## config.mk

```make
export PLATFORM = asap7
export DESIGN_NAME = shell_fire_ctrl
export DESIGN_NICKNAME = d
export VERILOG_FILES = /design/src/rtl/shell_pkg.sv /design/src/rtl/fire_fsm.sv /design/src/rtl/shell_fire_ctrl.sv
export SDC_FILE = /design/constraint.sdc
export NUM_CORES = 1
export LEC_CHECK = 0
export BUFFER_PORTS_ARGS = -buffer_cell BUFx2_ASAP7_75t_R
export CAP_MARGIN = 10
export CORE_ASPECT_RATIO = 0.9
export CORE_MARGIN = 1
export CORE_UTILIZATION = 30
export CORNER = TC
export CTS_BUF_LIST = BUFx8_ASAP7_75t_R
export DETAILED_ROUTE_END_ITERATION = 8
export RECOVER_POWER = 25
export SYNTH_ARGS = -nofsm -noshare
export SYNTH_HDL_FRONTEND = slang
export SYNTH_SLANG_ARGS = --single-unit
```

## constraint.sdc

```tcl
# times in ps, capacitances in fF
create_clock -name clk -period 577 [get_ports clk]
set_clock_uncertainty 5 [all_clocks]
set_input_delay 28.85 -clock clk [delete_from_list [all_inputs] [get_ports clk]]
set_output_delay 28.85 -clock clk [all_outputs]
set_load 3 [all_outputs]
```

## src/rtl/shell_pkg.sv

```systemverilog
`default_nettype none
// ============================================================================
//  Module   : shell_pkg
//  Desc     : Shared types and constants for the shell fire controller:
//             per-player FSM state encoding, shell-bank size, game-over code,
//             player index type and a 5-bit popcount helper.
//  Revision : 1.0 - initial release
// ============================================================================
package shell_pkg;

  // Number of shell slots per player in the shell bank
  localparam int MAX_SHELLS = 5;

  // game_state code meaning "round over / restart"
  localparam logic [1:0] GS_OVER = 2'b10;

  // Per-player fire FSM states
  typedef enum logic [2:0] {
    FS_IDLE     = 3'd0,
    FS_PEND     = 3'd1,
    FS_FIRE     = 3'd2,
    FS_COOLDOWN = 3'd3,
    FS_RELEASE  = 3'd4
  } fire_state_e;

  // Player index used by the round-robin pointer
  typedef enum logic {
    PLAYER_1 = 1'b0,
    PLAYER_2 = 1'b1
  } player_idx_e;

  // Count of free shell slots (1 = free)
  function automatic logic [2:0] popcount5(input logic [MAX_SHELLS-1:0] v);
    logic [2:0] n;
    n = 3'd0;
    for (int i = 0; i < MAX_SHELLS; i++) begin
      n = n + {2'b00, v[i]};
    end
    return n;
  endfunction

endpackage
`default_nettype wire

```

## src/rtl/fire_fsm.sv

```systemverilog
`default_nettype none
// ============================================================================
//  Module   : fire_fsm
//  Desc     : One player's fire sequencer: IDLE -> PEND -> FIRE -> COOLDOWN
//             -> (RELEASE) -> IDLE, with a 24-bit cooldown counter.
//             Build option SHELL_AUTOFIRE_EN: a button still held when the
//             cooldown expires re-enters PEND (auto-repeat) instead of
//             waiting in RELEASE for the button to be let go.
//  Revision : 1.0 - initial release
// ============================================================================
module fire_fsm
  import shell_pkg::*;
#(
  parameter logic [23:0] COOLDOWN = 24'd2_500_000
) (
  input  logic clk,
  input  logic rst_n,
  input  logic i_game_over,
  input  logic i_btn,
  input  logic i_give,
  input  logic i_grant,
  output logic o_req,
  output logic o_fire,
  output logic o_cooling
);

  localparam logic [2:0] ST_IDLE     = FS_IDLE;
  localparam logic [2:0] ST_PEND     = FS_PEND;
  localparam logic [2:0] ST_FIRE     = FS_FIRE;
  localparam logic [2:0] ST_COOLDOWN = FS_COOLDOWN;
  localparam logic [2:0] ST_RELEASE  = FS_RELEASE;

  // Counter value on the last cooldown cycle; COOLDOWN cycles spent in COOLDOWN
  localparam logic [23:0] CNT_LAST = COOLDOWN - 24'd1;

  logic [2:0]  r_state;
  logic [2:0]  w_state_nxt;
  logic [23:0] r_cnt;
  logic        r_btn_prev;
  logic        w_btn_rise;
  logic        w_cd_done;

  assign w_btn_rise = i_btn & ~r_btn_prev;
  assign w_cd_done  = (r_cnt == CNT_LAST);

  // Next-state decode; game over overrides every other transition
  always_comb begin
    w_state_nxt = r_state;
    case (r_state)
      ST_IDLE: begin
        if (w_btn_rise) w_state_nxt = ST_PEND;
      end
      ST_PEND: begin
        // Losing the shell permission drops the request without a strobe
        if (!i_give)      w_state_nxt = ST_IDLE;
        else if (i_grant) w_state_nxt = ST_FIRE;
      end
      ST_FIRE: begin
        w_state_nxt = ST_COOLDOWN;
      end
      ST_COOLDOWN: begin
        if (w_cd_done) begin
`ifdef SHELL_AUTOFIRE_EN
          w_state_nxt = i_btn ? ST_PEND : ST_IDLE;
`else
          w_state_nxt = i_btn ? ST_RELEASE : ST_IDLE;
`endif
        end
      end
      ST_RELEASE: begin
        if (!i_btn) w_state_nxt = ST_IDLE;
      end
      default: w_state_nxt = ST_IDLE;
    endcase
    if (i_game_over) w_state_nxt = ST_IDLE;
  end

  // State register and previous-button sample for edge detection
  always_ff @(posedge clk) begin
    if (!rst_n) begin
      r_state    <= ST_IDLE;
      r_btn_prev <= 1'b0;
    end else begin
      r_state    <= w_state_nxt;
      // Keeps tracking during game over so a held button needs a fresh press
      r_btn_prev <= i_btn;
    end
  end

  // Cooldown counter: zero outside COOLDOWN, so it is clear on entry
  always_ff @(posedge clk) begin
    if (!rst_n) begin
      r_cnt <= 24'd0;
    end else if (i_game_over || (r_state != ST_COOLDOWN)) begin
      r_cnt <= 24'd0;
    end else begin
      r_cnt <= r_cnt + 24'd1;
    end
  end

  assign o_req     = (r_state == ST_PEND);
  assign o_fire    = (r_state == ST_FIRE);
  assign o_cooling = (r_state == ST_COOLDOWN);

endmodule
`default_nettype wire

```

## src/rtl/shell_fire_ctrl.sv

```systemverilog
`default_nettype none
// ============================================================================
//  Module   : shell_fire_ctrl
//  Desc     : Two-player shell fire controller. Computes per-player shell
//             availability from the shell bank slot status, arbitrates the
//             single shared issue slot round-robin between the two player
//             FSMs and drives one-cycle fire strobes.
//             Build option SHELL_AUTOFIRE_EN (see fire_fsm) enables
//             auto-repeat while the fire button is held.
//  Revision : 1.0 - initial release
// ============================================================================
module shell_fire_ctrl
  import shell_pkg::*;
#(
  parameter logic [23:0] COOLDOWN     = 24'd2_500_000,
  parameter logic [2:0]  MAX_INFLIGHT = 3'd5
) (
  input  logic       clk,
  input  logic       rst_n,
  input  logic [1:0] i_game_state,
  input  logic       i_btn_1,
  input  logic       i_btn_2,
  input  logic [4:0] i_valid_1_shell,
  input  logic [4:0] i_valid_2_shell,
  output logic       o_fire_1,
  output logic       o_fire_2,
  output logic       o_valid_give_shell_1,
  output logic       o_valid_give_shell_2,
  output logic       o_cooling_1,
  output logic       o_cooling_2
);

  logic        w_game_over;
  logic [1:0]  w_btn;
  logic [1:0]  w_req;
  logic [1:0]  w_pend;
  logic [1:0]  w_grant;
  logic [1:0]  w_fire;
  logic [1:0]  w_cooling;
  logic [1:0]  w_give_nxt;
  logic [1:0]  r_give;
  logic [2:0]  w_free_1;
  logic [2:0]  w_free_2;
  logic [2:0]  w_inflight_1;
  logic [2:0]  w_inflight_2;
  player_idx_e r_last;

  assign w_game_over = (i_game_state == GS_OVER);
  assign w_btn       = {i_btn_2, i_btn_1};

  // Shell availability: at least one free slot and below the in-flight cap
  assign w_free_1      = popcount5(i_valid_1_shell);
  assign w_free_2      = popcount5(i_valid_2_shell);
  assign w_inflight_1  = 3'(MAX_SHELLS) - w_free_1;
  assign w_inflight_2  = 3'(MAX_SHELLS) - w_free_2;
  assign w_give_nxt[0] = (w_free_1 != 3'd0) && (w_inflight_1 < MAX_INFLIGHT);
  assign w_give_nxt[1] = (w_free_2 != 3'd0) && (w_inflight_2 < MAX_INFLIGHT);

  // Registered shell permission, held low through reset and game over
  always_ff @(posedge clk) begin
    if (!rst_n || w_game_over) begin
      r_give <= 2'b00;
    end else begin
      r_give <= w_give_nxt;
    end
  end

  // A player competes for the issue slot only while it may take a shell
  assign w_req = w_pend & r_give;

  // Round-robin: on a tie the player that did not win the previous tie wins
  assign w_grant[0] = w_req[0] & (~w_req[1] | (r_last == PLAYER_2));
  assign w_grant[1] = w_req[1] & (~w_req[0] | (r_last == PLAYER_1));

  // Pointer moves only on contested grants; an uncontested grant (e.g. the
  // loser of a tie being served next cycle) leaves the tie order alternating
  always_ff @(posedge clk) begin
    if (!rst_n) begin
      r_last <= PLAYER_2;
    end else if (!w_game_over && (&w_req)) begin
      r_last <= w_grant[0] ? PLAYER_1 : PLAYER_2;
    end
  end

  for (genvar gi = 0; gi < 2; gi++) begin : g_player
    fire_fsm #(
      .COOLDOWN (COOLDOWN)
    ) u_fire_fsm (
      .clk         (clk),
      .rst_n       (rst_n),
      .i_game_over (w_game_over),
      .i_btn       (w_btn[gi]),
      .i_give      (r_give[gi]),
      .i_grant     (w_grant[gi]),
      .o_req       (w_pend[gi]),
      .o_fire      (w_fire[gi]),
      .o_cooling   (w_cooling[gi])
    );
  end

  assign o_fire_1             = w_fire[0];
  assign o_fire_2             = w_fire[1];
  assign o_valid_give_shell_1 = r_give[0];
  assign o_valid_give_shell_2 = r_give[1];
  assign o_cooling_1          = w_cooling[0];
  assign o_cooling_2          = w_cooling[1];

endmodule
`default_nettype wire
```

==> flow_metrics.tcl, run 1 <==
set metrics [dict create \
    drtIter0Drc 66 \
    die_area_sq_um 186 \
    cts_root_buf "BUFx8" \
    clock_path_buffers 2 \
    whs_endpoint "r_last" \
    drt-total-wl_um 637 \
    worstHoldStart "rst_n" \
    gr-total-overflow 0 \
    drv_slew 0 \
    grt_start_max_net_pins 22 \
    tns_ps 0 \
    p_leak_nw 40.3 \
    die_w_um 14.3 \
    synthArstFlopShare 0 \
    rsz0062_at_grt "no" \
    core_sq_um 132 \
    port_buffers 21 \
    drive_above_1_share 0.289 \
    synth_xor_xnor_area_share 0.0554 \
    cp_slowest_cell "OR5x1" \
    path_clk_slew_ps 13 \
    fp.dieH_um 13.0 \
    num_vias 2609 \
    ys.flop_type "DFFHQNx1" \
    grtUsageTotal 0.0444 \
    max-slew-margin-rel 0.742 \
    postSynthAreaPerCell_sq_um 0.133 \
    setup.worst_path.end_class "flop" \
    ys_ff_latch 59 \
    setup_violations 0 \
    wl_per_cell_um 1.55 \
    min_path_cells 3 \
    fin_crit_sh 0.593 \
    r2r_cells 5 \
    place.gp.congestion 0.514 \
    maxCapViolations 0 \
    synth_comb_area_leader "simple AND/OR/NAND/NOR gates" \
    antennaDiodeCount 0 \
    cts_setup_buffers 0 \
    path_class "reg -> reg" \
    fin_crit_ps 342 \
    drc 0 \
    worstPathArrival_ps 377 \
    syn_to_final_growth_pct 13.1 \
    yosysWarnings 1 \
    synth_fa_ha_area_frac 0 \
    holdWs_ps 1.16 \
    worst_pin_slew_ps 82.6 \
    grt_pass1_wl_um 1080 \
    timing.critical_path.fanout_max 10 \
    start_util 0.308 \
    io_pins 22 \
    cp-start-kind "flop" \
    numCtsBuffers 9 \
    crit_top_cell "OR5x1" \
    status "completed" \
    finalHoldViolCount 0 \
    critPathRequiredTime_ps 611 \
    cts_tree "done" \
    synth-simple-area-share 0.385 \
    syn-num-nets 320 \
    routed_via_density 6.33 \
    p_per_area_nw_per_um2 5300 \
    rr_startpoint "g_player[1].u_fire_fsm.r_cnt[0]" \
    htree_levels 3 \
    detail-route-antenna-nets 0 \
    r2r_slack_ps 235 \
    netlist_instances 304 \
    clk_latency_ps 52 \
    first_pass_iters 4 \
    post-dp-hpwl_um 450 \
    path_cells "OR5x1 > OR5x1 > OR4x1 > XOR2x2 > AND2x4" \
    peakVddDrop_mv 1.35 \
    post-place-ws_ps 237 \
    grt_pass1_vias 2465 \
    max_clock_freq_mhz 2920 \
    critPathBufInv 0 \
    synth-compound-area-share 0.0870 \
    syn_area_sq_um 40.5 \
    rows 40 \
    clkSinkCount 59 \
    slowest_delay_ps 81 \
    worst_slack_ps 235 \
    r2r_end "g_player[1].u_fire_fsm.r_cnt[23]" \
    ys_seq_area_frac 0.424 \
    synthDistinctLibCells 27 \
    crit_family "simple AND/OR/NAND/NOR gates" \
    min_path_type "in -> reg" \
    finalNetCount 344 \
]
per-stage QoR:
| stage | util | std cells | power, W | instance area (sq um) |
|---|---|---|---|---|
| after floorplan | - | 304 | 0.000133 | 40.5 |
| after CTS | 0.348 | 412 | 0.000245 | 45.9 |
| after global routing | 0.348 | 412 | 0.000249 | 45.9 |
| after detailed placement | 0.329 | 392 | 0.000136 | 43.3 |
| final | 0.348 | 412 | 0.000243 | 45.9 |
| after global placement | 0.329 | 392 | 0.000136 | 43.3 |
logic make-up after synthesis:
group / Yosys count
buffers and inverters: 33
AO/OA/AOI/OAI: 29
AND/OR/NAND/NOR: 169
flip-flops: 59
XOR/XNOR: 14
flip-flops by register name (all words and copies together), names as in the netlist:
register and cells:
r_last 1, g_player.u_fire_fsm.r_state 6, g_player.u_fire_fsm.r_cnt 48, g_player.u_fire_fsm.r_btn_prev 2
r_give 2
final cells by class:
cell class | instances | area [sq um]
clock buffer | 11 | 1.92
tap | 80 | 2.33
clock inverter | 4 | 0.219
inverter | 20 | 0.875
multi-input combinational | 212 | 21.4
timing repair buffer | 26 | 1.90
sequential | 59 | 17.2
fill | 616 | 85.9
power breakdown:
group	leakage, nW	internal [W]	total, W	switching, W
clock	2.81	0.0000659	0.000110	0.0000440
combinational	24.6	0.00000494	0.00000950	0.00000454
sequential	12.9	0.000123	0.000124	0.000000820
total	40.3	0.000194	0.000243	0.0000494
cell usage after synthesis, types with 4 or more instances:
cell type | count | area [sq um]
OA21x2 | 7 | 0.714
AND2x2 | 14 | 1.22
OR2x2 | 12 | 1.05
BUFx2 | 9 | 0.656
OR5x1 | 4 | 0.467
OAI21x1 | 14 | 1.63
AND3x1 | 43 | 3.76
INVx1 | 20 | 0.875
NOR2x1 | 12 | 1.05
XOR2x2 | 12 | 1.92
OR3x1 | 22 | 1.92
NAND2x1 | 27 | 2.36
OR4x1 | 20 | 2.04
AND4x1 | 7 | 0.714
DFFHQNx1 | 59 | 17.2
routing by layer:
metal	global-route usage	vias to the layer above	routed length, um
M5	0.0150	0	15
M6	0	0	0
M1	-	1106	-
M2	0.104	1401	297
M7	0	-	0
M3	0.0793	81	289
M4	0.0195	21	36
worst max path at each step:
stage,from,end,cells after the start
after floorplan,g_player[1].u_fire_fsm.r_cnt[0],g_player[1].u_fire_fsm.r_cnt[23],7
after global placement,g_player[1].u_fire_fsm.r_cnt[0],g_player[1].u_fire_fsm.r_cnt[23],5
after detailed placement,g_player[1].u_fire_fsm.r_cnt[0],g_player[1].u_fire_fsm.r_cnt[23],5
after CTS,g_player[1].u_fire_fsm.r_cnt[0],g_player[1].u_fire_fsm.r_cnt[23],5
after global routing,g_player[1].u_fire_fsm.r_cnt[0],g_player[1].u_fire_fsm.r_cnt[23],5
final,g_player[1].u_fire_fsm.r_cnt[0],g_player[1].u_fire_fsm.r_cnt[23],5
cell usage in the layout, fill, tap and decap left out, drive strengths merged:
| cell type | synthesis | final |
|---|---|---|
| OR2 | 12 | 12 |
| BUF | 13 | 37 |
| XNOR2 | 2 | 2 |
| NAND2 | 27 | 27 |
| OR5 | 4 | 4 |
| NOR2 | 12 | 12 |
| XOR2 | 12 | 12 |
| AND5 | 1 | 1 |
| AND4 | 7 | 7 |
| OA31 | 1 | 1 |
| INV | 20 | 24 |
| OR3 | 22 | 22 |
| DFFHQN | 59 | 59 |
| AOI211 | 2 | 2 |
| NAND3 | 2 | 2 |
| OA211 | 3 | 3 |
| OAI21 | 14 | 14 |
| AND2 | 16 | 16 |
| AND3 | 46 | 46 |
| AOI21 | 1 | 1 |
| OR4 | 20 | 20 |
| OA21 | 7 | 7 |
| OA33 | 1 | 1 |
worst register-to-register path: cells and delay by family, from the launching register on:
kind | cells | stage delay [ps]
simple gates | 4 | 220
flops | 1 | 68
xor+xnor | 1 | 38
timing repair:
item,CTS,global route
hold buffers,5,0
endpoints found under the hold margin,5,0
gates resized for setup,0,0
Note: power is estimated with default switching activity, not from simulation.
==> inputs of run 2 (changes only) <==
==> constraint.sdc (replaced) <==
# times in ps, capacitances in fF
create_clock -name clk -period 360 [get_ports clk]
set_clock_uncertainty 5 [all_clocks]
set_input_delay 18 -clock clk [delete_from_list [all_inputs] [get_ports clk]]
set_output_delay 18 -clock clk [all_outputs]
set_load 3 [all_outputs]
==> flow_metrics.tcl, run 2 (synthesis gave the netlist of run 1 again) <==
set metrics [dict create \
    status "completed" \
    reg.largest.list "g_player.u_fire_fsm.r_cnt x48, g_player.u_fire_fsm.r_state x6" \
    drt-total-wl_um 651 \
    peakVddDrop_mv 2.46 \
    setup.worst_path.end_class "flop" \
    regMostFlops "g_player.u_fire_fsm.r_cnt" \
    finalNetCount 349 \
    clkSinkCount 59 \
    largest_register_ffs 48 \
    p_leak_nw 40.9 \
    r2r_cells 5 \
    clock_path_buffers 2 \
    grt_pass1_vias 2564 \
    layout_commonest_cell "DFFHQNx1" \
    tns_ps 0 \
    cts_setup_buffers 0 \
    post-place-cells 396 \
    grtUsageTotal 0.0466 \
    post-dp-hpwl_um 467 \
    fp.dieH_um 13.0 \
    place.gp.congestion 0.515 \
    critPathRequiredTime_ps 395 \
    first_pass_iters 3 \
    syn_to_final_growth_pct 13.7 \
    die_area_sq_um 186 \
    detail-route-antenna-nets 0 \
    grt_start_max_net_pins 22 \
    routed_via_density 6.31 \
    p_per_area_nw_per_um2 8240 \
    port_buffers 21 \
    start_util 0.308 \
    path_class "reg -> reg" \
    numCtsBuffers 9 \
    path_clk_slew_ps 14 \
    cp-start-kind "flop" \
    wl_per_cell_um 1.56 \
    drv_slew 0 \
    finalHoldViolCount 0 \
    setup_violations 0 \
    min_path_cells 3 \
    io_pins 22 \
    rsz0062_at_grt "no" \
    max-slew-margin-rel 0.752 \
    maxCapViolations 0 \
    gr-total-overflow 0 \
    fin_crit_ps 326 \
    fillers 603 \
    drive_above_1_share 0.300 \
    min_path_type "in -> reg" \
    cts_tree "done" \
    max_clock_freq_mhz 3070 \
    final_cell_mix "59 x DFFHQNx1, 43 x AND3x1, 29 x BUFx2, 27 x NAND2x1" \
    timing.critical_path.fanout_max 10 \
    die_w_um 14.3 \
    htree_levels 3 \
    stdcell_count 417 \
    num_vias 2632 \
    grt_pass1_wl_um 1140 \
    core_sq_um 132 \
    drtIter0Drc 88 \
    clk_latency_ps 52 \
    worstPathArrival_ps 360 \
    drc 0 \
    antennaDiodeCount 0 \
    cts_root_buf "BUFx8" \
    fin_crit_sh 0.904 \
    worst_pin_slew_ps 79.2 \
    rows 40 \
]
[run 2: changes by cell type in the layout (fill, tap and decap cells not counted), sizes merged]
| cell | change |
|---|---|
| BUF | +4 |
| INV | +1 |
[run 2: worst paths after layout]
check / start / slack, ps / endpoint
worst min-delay path: rst_n / 2 / g_player[0].u_fire_fsm.r_btn_prev
worst max-delay path: g_player[1].u_fire_fsm.r_cnt[1] / 34 / g_player[1].u_fire_fsm.r_cnt[23]
worst min register to register: g_player[1].u_fire_fsm.r_cnt[4] / 62 / g_player[1].u_fire_fsm.r_cnt[4]
worst max register to register: g_player[1].u_fire_fsm.r_cnt[1] / 34 / g_player[1].u_fire_fsm.r_cnt[23]
[run 2: report_power, final]
group | total [W] | internal [W] | switching [W]
clock network | 0.000167 | 0.0000967 | 0.0000698
logic | 0.0000154 | 0.00000805 | 0.00000735
registers | 0.000198 | 0.000197 | 0.00000131
total | 0.000380 | 0.000301 | 0.0000785
[run 2: area by class of cell]
type                       instances  area [sq um]  area share
clock buffer                      10          1.75      0.0379
clock inverter                     5         0.262     0.00569
inverter                          20         0.875      0.0190
multi-input combinational        212          21.4       0.464
sequential                        59          17.2       0.373
tap                               80          2.33      0.0506
timing repair buffer              31          2.29      0.0496
[run 2: through the flow]
stage	total power (W)	hold slack (ps)	setup WS [ps]	utilization	instance area, sq um
after floorplan	0.000213	9.08	42.3	-	40.5
final	0.000380	2.27	34.4	0.350	46.1
after global routing	0.000392	0.415	23.9	0.350	46.1
after global placement	0.000218	30.3	34.6	0.332	43.7
after CTS	0.000384	1.02	34.1	0.350	46.1
after detailed placement	0.000218	31.4	31.9	0.332	43.7
[run 2: routing by layer]
metal	up-vias	wire [um]	part of all wire	track usage
M4	17	35	0.054	0.0212
M3	89	284	0.44	0.0825
M7	-	0	0	0
M2	1410	316	0.49	0.111
M6	0	0	0	0
M1	1116	-	-	-
M5	0	15	0.023	0.0144
[run 2: timing repair]
item,4_1_cts,5_1_grt
hold endpoints to repair,5,0
hold buffers,6,0
gates resized for setup,0,0
[run 2: critical path, cell delays in order, from the launching register on]
cell      delay (ps)
DFFHQNx1          63
OR5x1             59
OR5x1             78
OR4x1             52
XOR2x2            37
AND2x4            18
